**src/rtl/root_dispatch.sv**
```systemverilog
// Request scheduler for the fixed-point root engine: tagged request FIFO, one-in-flight issue FSM, tagged response port.
// Optional ROOT_DISPATCH_TIMEOUT_EN adds a WAIT watchdog that answers with rsp_err after TIMEOUT cycles.
module root_dispatch #(
  parameter int DEPTH   = 4,
  parameter int TAG_W   = 4,
  parameter int TIMEOUT = 1023
) (
  input  logic             clk,
  input  logic             rst_n,
  input  logic             req_valid,
  output logic             req_ready,
  input  logic [9:0]       req_radicand,
  input  logic [2:0]       req_exp,
  input  logic [TAG_W-1:0] req_tag,
  output logic             root_in_valid,
  output logic [9:0]       root_in_data_1,
  output logic [2:0]       root_in_data_2,
  input  logic             root_out_valid,
  input  logic [19:0]      root_out_data,
  output logic             rsp_valid,
  input  logic             rsp_ready,
  output logic [19:0]      rsp_data,
  output logic [TAG_W-1:0] rsp_tag,
  output logic             rsp_err
);

  localparam int AW = $clog2(DEPTH);
  localparam logic [AW:0] FULL_CNT = (AW+1)'(DEPTH);

  typedef enum logic [1:0] {IDLE, ISSUE, WAIT, RESP} state_e;

  state_e           state_q, state_d;
  logic [9:0]       fifo_rad_q [DEPTH];
  logic [2:0]       fifo_exp_q [DEPTH];
  logic [TAG_W-1:0] fifo_tag_q [DEPTH];
  logic [AW-1:0]    wr_ptr_q, rd_ptr_q;
  logic [AW:0]      count_q;
  logic             push, pop;

  logic [9:0]       op_rad_q, op_rad_d;
  logic [2:0]       op_exp_q, op_exp_d;
  logic [19:0]      rsp_data_q, rsp_data_d;
  logic [TAG_W-1:0] rsp_tag_q, rsp_tag_d;
  logic             rsp_err_q, rsp_err_d;

  logic [2:0]       head_exp;
  logic [TAG_W-1:0] head_tag;

  assign req_ready = (count_q != FULL_CNT);
  assign push      = req_valid && req_ready;
  assign head_exp  = fifo_exp_q[rd_ptr_q];
  assign head_tag  = fifo_tag_q[rd_ptr_q];

  always_ff @(posedge clk or negedge rst_n) begin
    if (!rst_n) begin
      // NOTE: storage is cleared along with the pointers so every flop comes out of reset known.
      for (int i = 0; i < DEPTH; i++) begin
        fifo_rad_q[i] <= '0;
        fifo_exp_q[i] <= '0;
        fifo_tag_q[i] <= '0;
      end
      wr_ptr_q <= '0;
      rd_ptr_q <= '0;
      count_q  <= '0;
    end else begin
      if (push) begin
        fifo_rad_q[wr_ptr_q] <= req_radicand;
        fifo_exp_q[wr_ptr_q] <= req_exp;
        fifo_tag_q[wr_ptr_q] <= req_tag;
        wr_ptr_q             <= wr_ptr_q + 1'b1;
      end
      if (pop) rd_ptr_q <= rd_ptr_q + 1'b1;
      if (push && !pop)      count_q <= count_q + 1'b1;
      else if (pop && !push) count_q <= count_q - 1'b1;
    end
  end

`ifdef ROOT_DISPATCH_TIMEOUT_EN
  localparam int CW = ($clog2(TIMEOUT + 1) > 10) ? $clog2(TIMEOUT + 1) : 10;
  localparam logic [CW-1:0] TO_LAST = CW'(TIMEOUT - 1);
  logic [CW-1:0] wait_cnt_q, wait_cnt_d;
`endif

  always_comb begin
    // NOTE: every _d gets its hold value first, so no branch can infer a latch.
    state_d    = state_q;
    pop        = 1'b0;
    op_rad_d   = op_rad_q;
    op_exp_d   = op_exp_q;
    rsp_data_d = rsp_data_q;
    rsp_tag_d  = rsp_tag_q;
    rsp_err_d  = rsp_err_q;
`ifdef ROOT_DISPATCH_TIMEOUT_EN
    wait_cnt_d = wait_cnt_q;
`endif
    unique case (state_q)
      IDLE: begin
        // A lingering second strobe cycle must drain before the next start.
        if ((count_q != '0) && !root_out_valid) begin
          state_d  = ISSUE;
          op_rad_d = fifo_rad_q[rd_ptr_q];
          op_exp_d = head_exp;
        end
      end
      ISSUE: begin
`ifdef ROOT_DISPATCH_TIMEOUT_EN
        wait_cnt_d = '0;
`endif
        if (head_exp == '0) begin
          rsp_err_d  = 1'b1;
          rsp_data_d = '0;
          rsp_tag_d  = head_tag;
          pop        = 1'b1;
          state_d    = RESP;
        end else begin
          state_d = WAIT;
        end
      end
      WAIT: begin
        if (root_out_valid) begin
          rsp_err_d  = 1'b0;
          rsp_data_d = root_out_data;
          rsp_tag_d  = head_tag;
          pop        = 1'b1;
          state_d    = RESP;
        end
`ifdef ROOT_DISPATCH_TIMEOUT_EN
        else if (wait_cnt_q == TO_LAST) begin
          rsp_err_d  = 1'b1;
          rsp_data_d = '0;
          rsp_tag_d  = head_tag;
          pop        = 1'b1;
          state_d    = RESP;
        end else begin
          wait_cnt_d = wait_cnt_q + 1'b1;
        end
`endif
      end
      RESP: begin
        if (rsp_ready) state_d = IDLE;
      end
      default: state_d = IDLE;
    endcase
  end

  always_ff @(posedge clk or negedge rst_n) begin
    if (!rst_n) begin
      state_q    <= IDLE;
      op_rad_q   <= '0;
      op_exp_q   <= '0;
      rsp_data_q <= '0;
      rsp_tag_q  <= '0;
      rsp_err_q  <= 1'b0;
`ifdef ROOT_DISPATCH_TIMEOUT_EN
      wait_cnt_q <= '0;
`endif
    end else begin
      // NOTE: clocked state uses <= only, so every flop samples pre-edge values.
      state_q    <= state_d;
      op_rad_q   <= op_rad_d;
      op_exp_q   <= op_exp_d;
      rsp_data_q <= rsp_data_d;
      rsp_tag_q  <= rsp_tag_d;
      rsp_err_q  <= rsp_err_d;
`ifdef ROOT_DISPATCH_TIMEOUT_EN
      wait_cnt_q <= wait_cnt_d;
`endif
    end
  end

  assign root_in_valid  = (state_q == ISSUE) && (op_exp_q != '0);
  assign root_in_data_1 = op_rad_q;
  assign root_in_data_2 = op_exp_q;
  assign rsp_valid      = (state_q == RESP);
  assign rsp_data       = rsp_data_q;
  assign rsp_tag        = rsp_tag_q;
  assign rsp_err        = rsp_err_q;

endmodule

```
**config.mk**
```make
export PLATFORM = ihp-sg13g2
export DESIGN_NAME = root_dispatch
export DESIGN_NICKNAME = d
export VERILOG_FILES = /design/src/rtl/root_dispatch.sv
export SDC_FILE = /design/constraint.sdc
export NUM_CORES = 1
export LEC_CHECK = 0
export ABC_AREA = 1
export BUFFER_PORTS_ARGS = -buffer_cell sg13g2_buf_1
export CAP_MARGIN = 30
export CELL_PAD_IN_SITES_DETAIL_PLACEMENT = 2
export CELL_PAD_IN_SITES_GLOBAL_PLACEMENT = 2
export CORE_AREA = 20 20 175 178
export DETAILED_ROUTE_END_ITERATION = 10
export DIE_AREA = 0 0 195 198
export GPL_TIMING_DRIVEN = 1
export PLACE_DENSITY = 0.86
export SLEW_MARGIN = 20
export SYNTH_ARGS = -nofsm -noshare
export SYNTH_HDL_FRONTEND = slang
export SYNTH_SLANG_ARGS = --single-unit
export TNS_END_PERCENT = 50
```
**constraint.sdc**
```tcl
create_clock -name clk -period 3 [get_ports clk]
set_clock_uncertainty 0.05 [all_clocks]
set_input_delay 0.15 -clock clk [delete_from_list [all_inputs] [get_ports clk]]
set_output_delay 0.15 -clock clk [all_outputs]
set_load 0.02 [all_outputs]
```
# Word level (Yosys, flattened, before mapping)
# Cells that the tools add are included.
dict set report op_classes {
  n_mux 37
  bitwise_logic 2
  order_cmp 3
  reduce_logical 18
  add_sub_neg 4
  eq_ne 8
}
# operator n
set ops {}
lappend ops {{40-bit bitwise mux} 1}
lappend ops {{20-bit two-way mux} 2}
lappend ops {{20-bit one-hot mux with 2 select lines} 1}
lappend ops {{10-bit two-way mux} 3}
lappend ops {{10-bit binary-select mux with 2-bit select} 1}
lappend ops {{10-bit demux with 2-bit select} 1}
lappend ops {{4-bit two-way mux} 5}
lappend ops {{16-bit bitwise mux} 1}
lappend ops {{3-bit two-way mux} 5}
lappend ops {{12-bit bitwise mux} 1}
lappend ops {{4-bit binary-select mux with 2-bit select} 1}
lappend ops {{4-bit demux with 2-bit select} 1}
lappend ops {{2-bit one-hot mux with 4 select lines} 1}
lappend ops {{4-bit one-hot mux with 2 select lines} 1}
lappend ops {{3-bit binary-select mux with 2-bit select} 1}
lappend ops {{3-bit demux with 2-bit select} 1}
lappend ops {{3-bit >= comparator (second input constant)} 2}
lappend ops {{1-bit logical AND} 6}
lappend ops {{2-bit two-way mux} 3}
lappend ops {{2-bit inequality test (second input constant)} 3}
lappend ops {{2-bit inverter with 3-bit output} 2}
lappend ops {{3-bit AND reduction} 2}
lappend ops {{3-bit nonzero test} 2}
lappend ops {{1-bit two-way mux} 5}
lappend ops {{other kinds (14)} 20}
dict set report totals {
  in_bits 42
  wordCells 93
  output_inout_bits 41
  reg_bits 115
}

# Longest topological paths before layout
# Gate-level depths: netlist (run 1).
dict set report depth {
  ltp_word 10
  depth_mapped 12
  mapped_depth_nobuf 11
}

# Least setup slack after synthesis (run 1)
# OpenSTA, ideal clock, no wires.
dict set report synth_path {
  kind {register to register}
  from {register rd_ptr_q[0]}
  to {register rsp_data_q[10] (netlist: rsp_data[10])}
  arrival_time_ns 0.990
  t_required_ns 2.824
  path_stages_with_launch 12
  slack_ns 1.834
  period_less_slack_ns 1.166
  cell_sequence {dfrbpq_1 > buf_16 > buf_16 > nand2_2 > nand3_1 > a21oi_2 > nand2_2 > nand2_2 > buf_8 > buf_16 > nand3_1 > o21ai_1}
}
dict set report synth_via {
  elab_chain_cells 7
}
# element line_no
set synth_rtl {}
lappend synth_rtl {{start, declared} 36} ;# logic [AW-1:0] wr_ptr_q, rd_ptr_q;
lappend synth_rtl {{start signal, assigned} 72} ;# if (pop) rd_ptr_q <= rd_ptr_q + 1'b1;
lappend synth_rtl {{2-bit inverter with 3-bit output (not written as such)} 51} ;# assign head_exp = fifo_exp_q[rd_ptr_q];
lappend synth_rtl {{3-bit binary-select mux with 2-bit select} 51}
lappend synth_rtl {{3-bit two-way mux (not written as such) (2 in series)} 51}
lappend synth_rtl {{3-bit logical NOT} 109} ;# if (head_exp == '0) begin
lappend synth_rtl {{2-bit inequality test (no source line)} --}
lappend synth_rtl {{3-bit AND reduction (no source line)} --}
lappend synth_rtl {{end signal, assigned} 162} ;# rsp_data_q <= rsp_data_d;
lappend synth_rtl {{end, declared} 42} ;# logic [19:0] rsp_data_q, rsp_data_d;
# Every way passes these cells. The select of a mux whose other input is x is not followed.
# A chain may end at the register's enable or synchronous reset.

# Final worst setup path (run 1)
# Same ends and word-level chain as after synthesis.

==> flow_summary_export.csv, run 1 <==
group,metric,value,unit
run_status,outcome,"finished, violations left",
run_status,violations,"fanout limit",
clock_network,tritoncts_clock_tree,"done",
clock_network,cts_hold_repair.buffers,37,
sta,final.min_clock_period,2.20,ns
synthesis,yosys-top-cells-count,"sg13g2_o21ai_1, sg13g2_dfrbpq_1, sg13g2_nand2_1",
worst_setup_path,timing_worst_setup_path_type,"reg -> reg",
grt,antenna_violations_before_repair,0,
synthesis,synth.ff_latch_count,115,
placed_design,placed_cell_area,10100,sq um
sta,slew-limit-headroom,85.3,%
synthesis,combinational_family_with_the_most_area_after_synthesis,"compound AO/OA/AOI/OAI gates",
clock_network,worst_setup_hold_path_clk_slew,0.03,ns
synthesis,synth_compound_gate_area_share,14.4,%
floorplanning,initial_core_util,40.2,%
pwr,portion_of_total_power_attributed_to_sequential_cells,45.6,%
sta,achievable-frequency,455,MHz
worst_setup_path,max_stage_delay,0.28,ns
clock_network,cts_root_buf,"sg13g2_buf_8",
routing,metal3RoutedLength,9500,microns
cells_and_area,final_layout_size_suffix_gt1_share,7.52,%
pwr,power_per_cell_area,601,nW/um^2
sta,unrepaired_setup_endpoints_after_global_routing,"false",
synthesis,mappedNetlistArea,9640,sq um
floorplanning,die_height,198,microns
routing,route.detailed.drc,0,
routing,via_count,4633,
routing,vias_per_cell,6.11,
routing,ant_nets,0,
clock_network,cts_setup_buffers,0,
sta,setup-violations-final,0,
worst_setup_path,cell_family_with_most_cp_delay,"buffers and inverters",
synthesis,post_synth.cell_area_avg,17.5,sq um
sta,timing.final.hold_violations,0,
sta,fin_tns_setup,0,ns
clock_network,worst_skew_pair.late_latency,0.37,ns
synthesis,dominantRegCellSynth,"sg13g2_dfrbpq_1",
synthesis,synth_top_area_share,58.5,%
pwr,power.share.clock,30.4,%
grt,largest_net_degree_at_the_start_of_global_routing,17,
synthesis,post_synth_and_or_nand_nor_area_fraction,13.0,%
grt,grt_use_total,8.71,%
clock_network,cts_buffers,49,
grt,globalRoute.totalOverflow,0,
floorplanning,core-area,24000,sq um
clock_network,h-tree-depth,5,
synthesis,yosysMostFrequentCell,"sg13g2_o21ai_1",
sta,maxSlewViolCount,0,
grt,grt_pass1_wl,38000,microns
sta,worst-slew-pin-transition,0.370,ns
pwr,swShare,28.4,%
routing,dr_wl_metal4,472,microns
floorplanning,design.die.area,38600,sq um
clock_network,post_cts.resized_instances,0,
sta,drv_fanout,1,
floorplanning,die_width,195,microns
routing,route.layer.metal2.wl,14600,microns
synthesis,synth-seq-area-share,58.5,%
worst_setup_path,worst-r2r-cell-count,13,
floorplanning,tap_cells,0,
routing,route.detailed.wl_per_inst,32.4,microns
routing,finalWirelength,24500,microns
synthesis,post_synth_mux_area_share,3.01,%
cells_and_area,layout.filler_cells,1459,
sta,finalCritPeriodShare,73.3,%
worst_setup_path,crit_path_max_fanout,8,
synthesis,number_of_library_cell_types_mapped_by_synthesis,23,
worst_setup_path,worst-path-buf-inv,5,
worst_setup_path,cp_common_cell,"sg13g2_buf_1",
worst_setup_path,timing.critical_path.slowest_stage_cell,"sg13g2_dfrbpq_1",
worst_setup_path,cp_cell_sequence,"buf_1 > buf_1 > nor2b_1 > nor2_1 > nor2_2 > nor2_1 > nand2_2 > nand2_2 > buf_1 > buf_1 > buf_1 > nand3_1 > o21ai_1",
placed_design,dp_cells,659,
clock_network,cts.sink_count,115,
cells_and_area,synthToLayoutAreaGrowth,27.1,%
pwr,total_leakage_power,815,nW
pwr,power.combinational.fraction,24.1,%
worst_hold_path,hold_end,"fifo_tag_q[13]",
worst_setup_path,critPathRequiredTime,3.16,ns
worst_setup_path,worst-r2r-setup-slack,0.80,ns
placed_design,globalplace.congestion,0.570,
synthesis,synthTopCellsByArea,"sg13g2_dfrbpq_1, sg13g2_o21ai_1, sg13g2_nand2_1, sg13g2_inv_1, sg13g2_mux2_1",
worst_setup_path,critical_path.endpoint_type,"register",
pwr,netSwitchingPower,0.00209,W
cells_and_area,layoutNonFillerInstCount,758,
pwr,internal_power,0.00527,W
cells_and_area,insertedDiodeCount,0,
floorplanning,placementRows,41,
worst_hold_path,min_delay_path_depth,3,
floorplanning,pin_count,83,
worst_hold_path,hold_class,"in -> reg",
cells_and_area,postLayoutCellArea,12200,sq um
synthesis,post_synth_inst_count,550,
placed_design,placement.io_buffers,82,
worst_setup_path,critical_path_arrival,2.36,ns
synthesis,synth_xor_area_share,0.904,%
routing,detailedRoute.firstIterationViolations,275,
job,max-cap-violations,0,
routing,drt_pre_antenna_iters,4,
synthesis,synth.yosys.warnings,1,
pwr,power.ir.vdd_worst,12100,uV
worst_setup_path,timing.rr.start,"rd_ptr_q[0]",
placed_design,detailedPlacementHpwl,15800,microns
clock_network,clock_tree.buffer_depth,3,
synthesis,postSynthNetCount,592,
grt,first_global_vias,5056,
worst_setup_path,crit-reg2reg-capture,"rsp_data[10]",
worst_hold_path,min-delay-start,"req_tag[1]",
synthesis,synth.largest_area_cell,"sg13g2_dfrbpq_1",
worst_setup_path,worstSetupStartpointType,"register",
cells_and_area,final_net_count,789,
cells_and_area,fin_util,51.1,%
## layer usage
| layer | global-route usage (%) | share of wire [%] | up-vias |
|---|---|---|---|
| Metal1 | - | - | 2294 |
| Metal2 | 24.5 | 59 | 2263 |
| Metal5 | 0 | 0 | - |
| Metal4 | 0.175 | 1.9 | 0 |
| Metal3 | 11.8 | 39 | 76 |
## metrics by stage
| stage | hold slack (ns) | total power (W) | setup slack (ns) |
|---|---|---|---|
| final | 0.0109 | 0.00736 | 0.801 |
| after global routing | 0.00978 | 0.00771 | 0.646 |
| after CTS | 0.00107 | 0.00737 | 0.817 |
| after detailed placement | 0.228 | 0.00502 | 0.984 |
| after global placement | 0.226 | 0.00488 | 1.12 |
| after floorplan | 0.197 | 0.00459 | 1.83 |
## logic make-up (layout without fill, tap and decap cells)
logic type / Yosys count / in the layout
AND/OR/NAND/NOR: 160 / 160
AO/OA/AOI/OAI: 152 / 152
flip-flops: 115 / 115
buffers and inverters: 101 / 309
multiplexers: 16 / 16
XOR/XNOR: 6 / 6
## final cells by class
cell class,instances,area (sq um),share of cell area [%]
flip-flops and latches,115,5630,46.0
clock inverters,13,70.8,0.578
repair buffers,180,1640,13.4
clock buffers,49,1500,12.3
inverters,67,377,3.08
multi-input cells,334,3020,24.6
## how the worst max path moves through the flow
stage,start,to,depth (start not counted)
CTS,rd_ptr_q[0],rsp_data[10],13
global route,rd_ptr_q[0],rsp_data[10],13
detailed placement,rd_ptr_q[0],rsp_data[13],13
floorplan,rd_ptr_q[0],rsp_data[10],11
global placement,rd_ptr_q[0],rsp_data[13],13
finish,rd_ptr_q[0],rsp_data[10],13
## worst register-to-register path, stage delays in order, from the launching register on
cell	delay, ns
sg13g2_dfrbpq_1	0.28
sg13g2_buf_1	0.21
sg13g2_buf_1	0.21
sg13g2_nor2b_1	0.09
sg13g2_nor2_1	0.11
sg13g2_nor2_2	0.06
sg13g2_nor2_1	0.08
sg13g2_nand2_2	0.09
sg13g2_nand2_2	0.07
sg13g2_buf_1	0.19
sg13g2_buf_1	0.19
sg13g2_buf_1	0.19
sg13g2_nand3_1	0.12
sg13g2_o21ai_1	0.10
## sequential cells by signal, indices dropped and copies added, names as in the netlist
| signal | flops |
|---|---|
| root_in_data_1 | 10 |
| rsp_data | 20 |
| state_q | 2 |
| wr_ptr_q | 2 |
| rsp_tag | 4 |
| rd_ptr_q | 2 |
| root_in_data_2 | 3 |
| fifo_rad_q | 40 |
| count_q | 3 |
| fifo_exp_q | 12 |
| fifo_tag_q | 16 |
| rsp_err | 1 |
## power by group through the flow
stage | Clock, W | Sequential (W) | Combinational, W
after floorplan | 0 | 0.00340 | 0.00119
after global placement | 0 | 0.00332 | 0.00157
after detailed placement | 0 | 0.00335 | 0.00167
after CTS | 0.00225 | 0.00335 | 0.00177
after global routing | 0.00233 | 0.00341 | 0.00197
final | 0.00223 | 0.00336 | 0.00177
## placed cells by master, fill, tap and decap left out, types with 18 or more instances in the layout
cell                  count
sg13g2_nor2_1            26
sg13g2_buf_1            143
sg13g2_a21oi_1           18
sg13g2_o21ai_1          133
sg13g2_dlygate4sd3_1     37
sg13g2_inv_1             79
sg13g2_dfrbpq_1         115
sg13g2_nand3_1           29
sg13g2_nand2_1           93
sg13g2_buf_8             33
(Power assumes the default switching activity.)
==> inputs of run 2 (changes only) <==
--- a/config.mk
+++ b/config.mk
@@ -10,11 +10,11 @@
 export CAP_MARGIN = 30
 export CELL_PAD_IN_SITES_DETAIL_PLACEMENT = 2
 export CELL_PAD_IN_SITES_GLOBAL_PLACEMENT = 2
-export CORE_AREA = 20 20 175 178
+export CORE_AREA = 20 20 181 184
 export DETAILED_ROUTE_END_ITERATION = 10
-export DIE_AREA = 0 0 195 198
+export DIE_AREA = 0 0 201 204
 export GPL_TIMING_DRIVEN = 1
-export PLACE_DENSITY = 0.86
+export PLACE_DENSITY = 0.81
 export SLEW_MARGIN = 20
 export SYNTH_ARGS = -nofsm -noshare
 export SYNTH_HDL_FRONTEND = slang
==> constraint.sdc (replaced) <==
create_clock -name clk -period 2.2 [get_ports clk]
set_clock_uncertainty 0.05 [all_clocks]
set_input_delay 0.11 -clock clk [delete_from_list [all_inputs] [get_ports clk]]
set_output_delay 0.11 -clock clk [all_outputs]
set_load 0.02 [all_outputs]
==> flow_summary_export.csv, run 2 (synthesis gave the netlist of run 1 again) <==
group,metric,value,unit
run_status,outcome,"finished, violations left",
run_status,violations,"fanout limit",
placed_design,dp_cells,659,
job,max-cap-violations,0,
sta,slew-limit-headroom,81.8,%
worst_setup_path,critical_path.endpoint_type,"register",
floorplanning,pin_count,83,
placed_design,dp_worst_setup_slack,0.476,ns
worst_setup_path,timing_worst_setup_path_type,"reg -> reg",
floorplanning,die_height,204,microns
sta,worst-slew-pin-transition,0.455,ns
clock_network,clock_tree.buffer_depth,3,
sta,maxSlewViolCount,0,
cells_and_area,final_layout_size_suffix_gt1_share,8.02,%
floorplanning,die_width,201,microns
routing,drt_pre_antenna_iters,4,
grt,largest_net_degree_at_the_start_of_global_routing,17,
worst_setup_path,critPathRequiredTime,2.39,ns
cells_and_area,most_flops_register,"fifo_rad_q",
sta,timing.final.hold_violations,0,
sta,finalWorstSetupSlack,0.442,ns
routing,vias_per_cell,5.81,
sta,finalCritPeriodShare,79.9,%
sta,unrepaired_setup_endpoints_after_global_routing,"false",
grt,antenna_violations_before_repair,0,
floorplanning,tap_cells,0,
cells_and_area,synthToLayoutAreaGrowth,27.6,%
grt,grt_pass1_wl,35900,microns
routing,finalWirelength,22900,microns
grt,first_global_vias,5059,
clock_network,worst_setup_hold_path_clk_slew,0.03,ns
placed_design,placement.io_buffers,82,
worst_setup_path,worstSetupStartpointType,"register",
clock_network,cts_root_buf,"sg13g2_buf_8",
clock_network,worst_skew_pair.late_latency,0.37,ns
routing,route.detailed.drc,0,
routing,route.detailed.wl_per_inst,30.0,microns
floorplanning,core-area,25500,sq um
sta,drv_fanout,1,
pwr,p_total,0.00994,W
sta,final.min_clock_period,1.76,ns
cells_and_area,largest_register_ff_count,40,
worst_setup_path,timing.rr.start,"rd_ptr_q[0]",
clock_network,post_cts.resized_instances,0,
clock_network,h-tree-depth,5,
sta,achievable-frequency,569,MHz
worst_setup_path,crit_path_max_fanout,8,
pwr,total_leakage_power,904,nW
worst_setup_path,cp_cell_sequence,"inv_8 > buf_1 > nand2_1 > nor2b_1 > nor2_1 > nor2_1 > nand2_2 > nand2_2 > buf_1 > buf_2 > buf_1 > o21ai_1",
placed_design,detailedPlacementHpwl,15600,microns
routing,ant_nets,0,
cells_and_area,layout.filler_cells,1583,
clock_network,cts_buffers,49,
sta,fin_tns_setup,0,ns
worst_setup_path,cp-startpoint,"rd_ptr_q[0]",
cells_and_area,insertedDiodeCount,0,
worst_setup_path,timing.critical_path.slowest_stage_cell,"sg13g2_dfrbpq_1",
cells_and_area,final_net_count,792,
worst_setup_path,critical_path_arrival,1.95,ns
cells_and_area,layoutNonFillerInstCount,761,
cells_and_area,postLayoutCellArea,12300,sq um
floorplanning,design.die.area,41000,sq um
placed_design,placed_cell_area,10100,sq um
worst_setup_path,max_stage_delay,0.30,ns
routing,detailedRoute.firstIterationViolations,163,
cells_and_area,layout.cells.most_common_list,"sg13g2_buf_1, sg13g2_o21ai_1, sg13g2_dfrbpq_1",
pwr,power_per_cell_area,808,nW/um^2
floorplanning,initial_core_util,37.7,%
sta,setup-violations-final,0,
routing,via_count,4425,
clock_network,cts.sink_count,115,
pwr,power.ir.vdd_worst,10700,uV
cells_and_area,layout_commonest_cell,"sg13g2_buf_1",
worst_setup_path,cp_common_cell,"sg13g2_buf_1",
placed_design,globalplace.congestion,0.481,
floorplanning,placementRows,42,
clock_network,tritoncts_clock_tree,"done",
grt,globalRoute.totalOverflow,0,
worst_hold_path,hold_class,"in -> async",
grt,grt_use_total,7.59,%
## run 2: cell count changes in the layout (fill, tap and decap cells not counted)
cell                  delta
sg13g2_dlygate4sd3_1     +3
sg13g2_buf_1             -4
sg13g2_buf_2             +4
## run 2: worst paths after layout
path / end / slack (ns) / cells past startpoint
worst max-delay path: rsp_data[5] / 0.44 / 12
worst min-delay path: fifo_rad_q[31] / 0.05 / 1
worst max register to register: rsp_data[5] / 0.44 / 12
worst min register to register: wr_ptr_q[0] / 0.23 / 1
max in group asynchronous: rsp_data[3] / 1.35 / 4
min in group clk: wr_ptr_q[0] / 0.23 / 1
## run 2: stage by stage
stage | hold slack (ns) | util, %
after detailed placement | 0.230 | 39.5
final | 0.0514 | 48.2
after floorplan | 0.157 | -
after global routing | 0.0715 | 48.2
after CTS | 0.0571 | 48.2
after global placement | 0.221 | 39.5
## run 2: what timing repair did
item | CTS | global route
setup buffers | 0 | 0
endpoints found under the hold margin | 91 | 0
hold buffers | 40 | 0
## run 2: report_power, final
| part | switching [W] | total, W | internal, W |
|---|---|---|---|
| clock network | 0.000864 | 0.00303 | 0.00217 |
| registers | 0.000370 | 0.00456 | 0.00419 |
| logic | 0.00151 | 0.00235 | 0.000837 |
## run 2: layout make-up
class	count	area [sq um]	area share, %
clock buffers	49	1500	12.2
clock inverters	13	70.8	0.575
inverters	67	377	3.07
multi-input cells	334	3020	24.5
flip-flops and latches	115	5630	45.8
repair buffers	183	1700	13.8
## run 2: worst max-delay path: cells and delay by family (launching register included)
kind | cells | cell delay [ns]
buf+inv | 5 | 0.72
compound gates | 1 | 0.10
flops | 1 | 0.30
simple gates | 6 | 0.47
## run 2: per-layer routing
metal	vias up	GRT usage [%]	wire (microns)
Metal2	2106	19.7	13000
Metal1	2297	-	-
Metal5	-	0	10
Metal4	4	0	144
Metal3	18	11.4	9650
==> inputs of run 3 (changes only) <==
--- a/config.mk
+++ b/config.mk
@@ -5,16 +5,16 @@
 export SDC_FILE = /design/constraint.sdc
 export NUM_CORES = 1
 export LEC_CHECK = 0
-export ABC_AREA = 1
+export ABC_AREA = 0
 export BUFFER_PORTS_ARGS = -buffer_cell sg13g2_buf_1
 export CAP_MARGIN = 30
 export CELL_PAD_IN_SITES_DETAIL_PLACEMENT = 2
 export CELL_PAD_IN_SITES_GLOBAL_PLACEMENT = 2
-export CORE_AREA = 20 20 181 184
+export CORE_AREA = 20 20 168 171
 export DETAILED_ROUTE_END_ITERATION = 10
-export DIE_AREA = 0 0 201 204
+export DIE_AREA = 0 0 188 191
 export GPL_TIMING_DRIVEN = 1
-export PLACE_DENSITY = 0.81
+export PLACE_DENSITY = 0.82
 export SLEW_MARGIN = 20
 export SYNTH_ARGS = -nofsm -noshare
 export SYNTH_HDL_FRONTEND = slang
==> constraint.sdc (replaced) <==
create_clock -name clk -period 1.7 [get_ports clk]
set_clock_uncertainty 0.05 [all_clocks]
set_input_delay 0.085 -clock clk [delete_from_list [all_inputs] [get_ports clk]]
set_output_delay 0.085 -clock clk [all_outputs]
set_load 0.02 [all_outputs]
==> flow_summary_export.csv, run 3 <==
group,metric,value,unit
cells_and_area,largest_register_ff_count,40,
cells_and_area,synthToLayoutAreaGrowth,33.4,%
sta,timing.final.hold_violations,0,
worst_setup_path,cp_cell_sequence,"mux4_1 > nor4_2 > nor2_2 > buf_4 > buf_1 > nand2_1 > o21ai_1",
routing,via_count,3550,
cells_and_area,layout.cells.most_common_list,"sg13g2_buf_1, sg13g2_dfrbpq_1, sg13g2_mux2_1",
pwr,power.ir.vdd_worst,14500,uV
synthesis,post_synth.cell_area_avg,26.1,sq um
cells_and_area,most_flops_register,"fifo_rad_q",
routing,route.detailed.wl_per_inst,37.3,microns
worst_hold_path,hold_class,"in -> reg",
placed_design,dp_cells,460,
sta,fin_tns_setup,0,ns
floorplanning,placementRows,39,
synthesis,synth.yosys.warnings,1,
pwr,p_total,0.0132,W
floorplanning,die_height,191,microns
worst_setup_path,crit_path_max_fanout,8,
worst_setup_path,timing_worst_setup_path_type,"reg -> reg",
floorplanning,core-area,21800,sq um
cells_and_area,postLayoutCellArea,12100,sq um
run_status,outcome,"finished, violations left",
synthesis,synth_top_area_share,62.1,%
routing,ant_nets,0,
routing,dr_wl_metal4,108,microns
worst_setup_path,critical_path_arrival,1.73,ns
worst_setup_path,worst-r2r-cell-count,7,
routing,route.layer.metal2.wl,12300,microns
clock_network,cts_root_buf,"sg13g2_buf_8",
sta,setup-violations-final,0,
sta,maxSlewViolCount,0,
worst_setup_path,max_stage_delay,0.32,ns
sta,worst-slew-pin-transition,0.336,ns
sta,final.min_clock_period,1.55,ns
synthesis,synth.ff_latch_count,115,
routing,detailedRoute.firstIterationViolations,98,
worst_setup_path,critical_path_cell_count,7,
pwr,total_leakage_power,713,nW
cells_and_area,layout_commonest_cell,"sg13g2_buf_1",
clock_network,cts_setup_buffers,0,
cells_and_area,final_net_count,594,
worst_hold_path,min_delay_path_depth,4,
clock_network,worst_setup_hold_path_clk_slew,0.03,ns
synthesis,dominantRegCellSynth,"sg13g2_dfrbpq_1",
placed_design,detailedPlacementHpwl,13300,microns
synthesis,synth-seq-area-share,62.1,%
routing,route.detailed.drc,0,
run_status,violations,"fanout limit",
grt,grt_pass1_wl,32300,microns
sta,slew-limit-headroom,86.6,%
grt,first_global_vias,4041,
routing,drt_pre_antenna_iters,4,
grt,antenna_violations_before_repair,0,
grt,globalRoute.totalOverflow,0,
placed_design,placed_cell_area,9850,sq um
synthesis,synthTopCellsByArea,"sg13g2_dfrbpq_1, sg13g2_mux2_1, sg13g2_mux4_1, sg13g2_nand2_1, sg13g2_o21ai_1",
cells_and_area,insertedDiodeCount,0,
cells_and_area,layoutNonFillerInstCount,563,
synthesis,synth.largest_area_cell,"sg13g2_dfrbpq_1",
worst_setup_path,worst-r2r-setup-slack,0.15,ns
grt,largest_net_degree_at_the_start_of_global_routing,17,
clock_network,h-tree-depth,5,
sta,unrepaired_setup_endpoints_after_global_routing,"false",
routing,vias_per_cell,6.31,
clock_network,cts.sink_count,115,
worst_setup_path,worst-path-buf-inv,2,
placed_design,globalplace.congestion,0.580,
worst_setup_path,cell_family_with_most_cp_delay,"simple AND/OR/NAND/NOR gates",
sta,achievable-frequency,647,MHz
placed_design,placement.io_buffers,82,
worst_setup_path,timing.critical_path.slowest_stage_cell,"sg13g2_mux4_1",
floorplanning,die_width,188,microns
synthesis,yosys-top-cells-count,"sg13g2_dfrbpq_1, sg13g2_mux2_1, sg13g2_nand2_1",
clock_network,tritoncts_clock_tree,"done",
floorplanning,design.die.area,35900,sq um
clock_network,cts_buffers,49,
floorplanning,tap_cells,0,
floorplanning,initial_core_util,41.6,%
clock_network,clock_tree.buffer_depth,3,
job,max-cap-violations,0,
routing,finalWirelength,21000,microns
synthesis,postSynthNetCount,389,
sta,finalCritPeriodShare,90.9,%
synthesis,number_of_library_cell_types_mapped_by_synthesis,26,
worst_setup_path,critical_path.endpoint_type,"register",
worst_setup_path,worstSetupStartpointType,"register",
worst_setup_path,critPathRequiredTime,1.89,ns
routing,metal3RoutedLength,8630,microns
synthesis,post_synth_inst_count,347,
clock_network,worst_skew_pair.late_latency,0.36,ns
grt,grt_use_total,8.04,%
cells_and_area,layout.filler_cells,1155,
floorplanning,pin_count,83,
cells_and_area,final_layout_size_suffix_gt1_share,11.5,%
synthesis,mappedNetlistArea,9070,sq um
sta,drv_fanout,1,
pwr,power_per_cell_area,1090,nW/um^2
synthesis,yosysMostFrequentCell,"sg13g2_dfrbpq_1",
[run 3: cell count changes in the layout (fill, tap and decap cells not counted), moves of 3 or more]
cell             previous run  this run
sg13g2_o21ai_1            133        26
sg13g2_nor2_1              26         1
sg13g2_mux2_1              16        86
sg13g2_nand2b_1             0         3
sg13g2_nand3_1             29         3
sg13g2_nand2_2              4         0
sg13g2_mux4_1               0        17
sg13g2_buf_1              139       123
sg13g2_inv_1               79        17
sg13g2_nand2_1             93        45
sg13g2_a21oi_1             18         2
sg13g2_and2_1               0         3
[run 3: cell type report]
class / count / area (sq um) / area share [%]
Clock buffer: 49 / 1500 / 12.4
Clock inverter: 13 / 70.8 / 0.585
Inverter: 4 / 21.8 / 0.180
Sequential cell: 115 / 5640 / 46.6
Multi-Input combinational cell: 209 / 3180 / 26.3
Timing Repair Buffer: 173 / 1680 / 13.9
[run 3: kinds of logic (layout without fill, tap and decap cells)]
kind of cell	count (synthesis)	in the layout	share of synthesized area, %
muxes	103	103	24.3
xor gates and xnor gates	7	7	1.12
AOI/OAI and AO/OA	30	30	3.08
buffers and inverters	23	239	2.80
and+or+nand+nor	69	69	6.56
DFF	115	115	62.1
[run 3: per-stage QoR]
stage	utilization, %	hold slack [ns]	worst slack, ns
floorplan	-	0.132	0.337
global placement	45.2	0.209	0.217
detailed placement	45.2	0.211	0.123
CTS	55.5	0.190	0.0628
global route	55.5	0.205	0.0704
finish	55.5	0.211	0.154
[run 3: path summary, 6_finish.rpt]
path	from	to
worst max-delay path	rd_ptr_q[0]	rsp_data[6]
worst min-delay path	root_out_data[0]	rsp_data[0]
worst max register to register	rd_ptr_q[0]	rsp_data[6]
worst min register to register	rsp_data[0]	rsp_data[0]
max in group asynchronous	rst_n	rsp_data[12]
min in group asynchronous	rst_n	fifo_rad_q[29]
[run 3: power breakdown]
part | switching [W] | internal [W]
logic | 0.00142 | 0.00167
clock network | 0.00113 | 0.00281
registers | 0.000626 | 0.00552
[run 3: repair_timing]
item                                    CTS  global route
hold buffers                             41             0
endpoints found under the setup margin    0            18
gates resized for setup                   0             1
hold endpoints to repair                 95             0
[run 3: metal layers]
metal	global-route usage, %	up-vias	part of all wire (%)
Metal1	-	1781	-
Metal2	21.8	1757	58
Metal3	11.5	12	41
Metal4	0.139	0	0.51
Metal5	0	-	0
[run 3: tightest hold or removal path, delay by kind of cell]
family                 cells  cell delay, ns
buffers and inverters      2            0.43
and+or+nand+nor            1            0.03
AOI/OAI and AO/OA          1            0.05
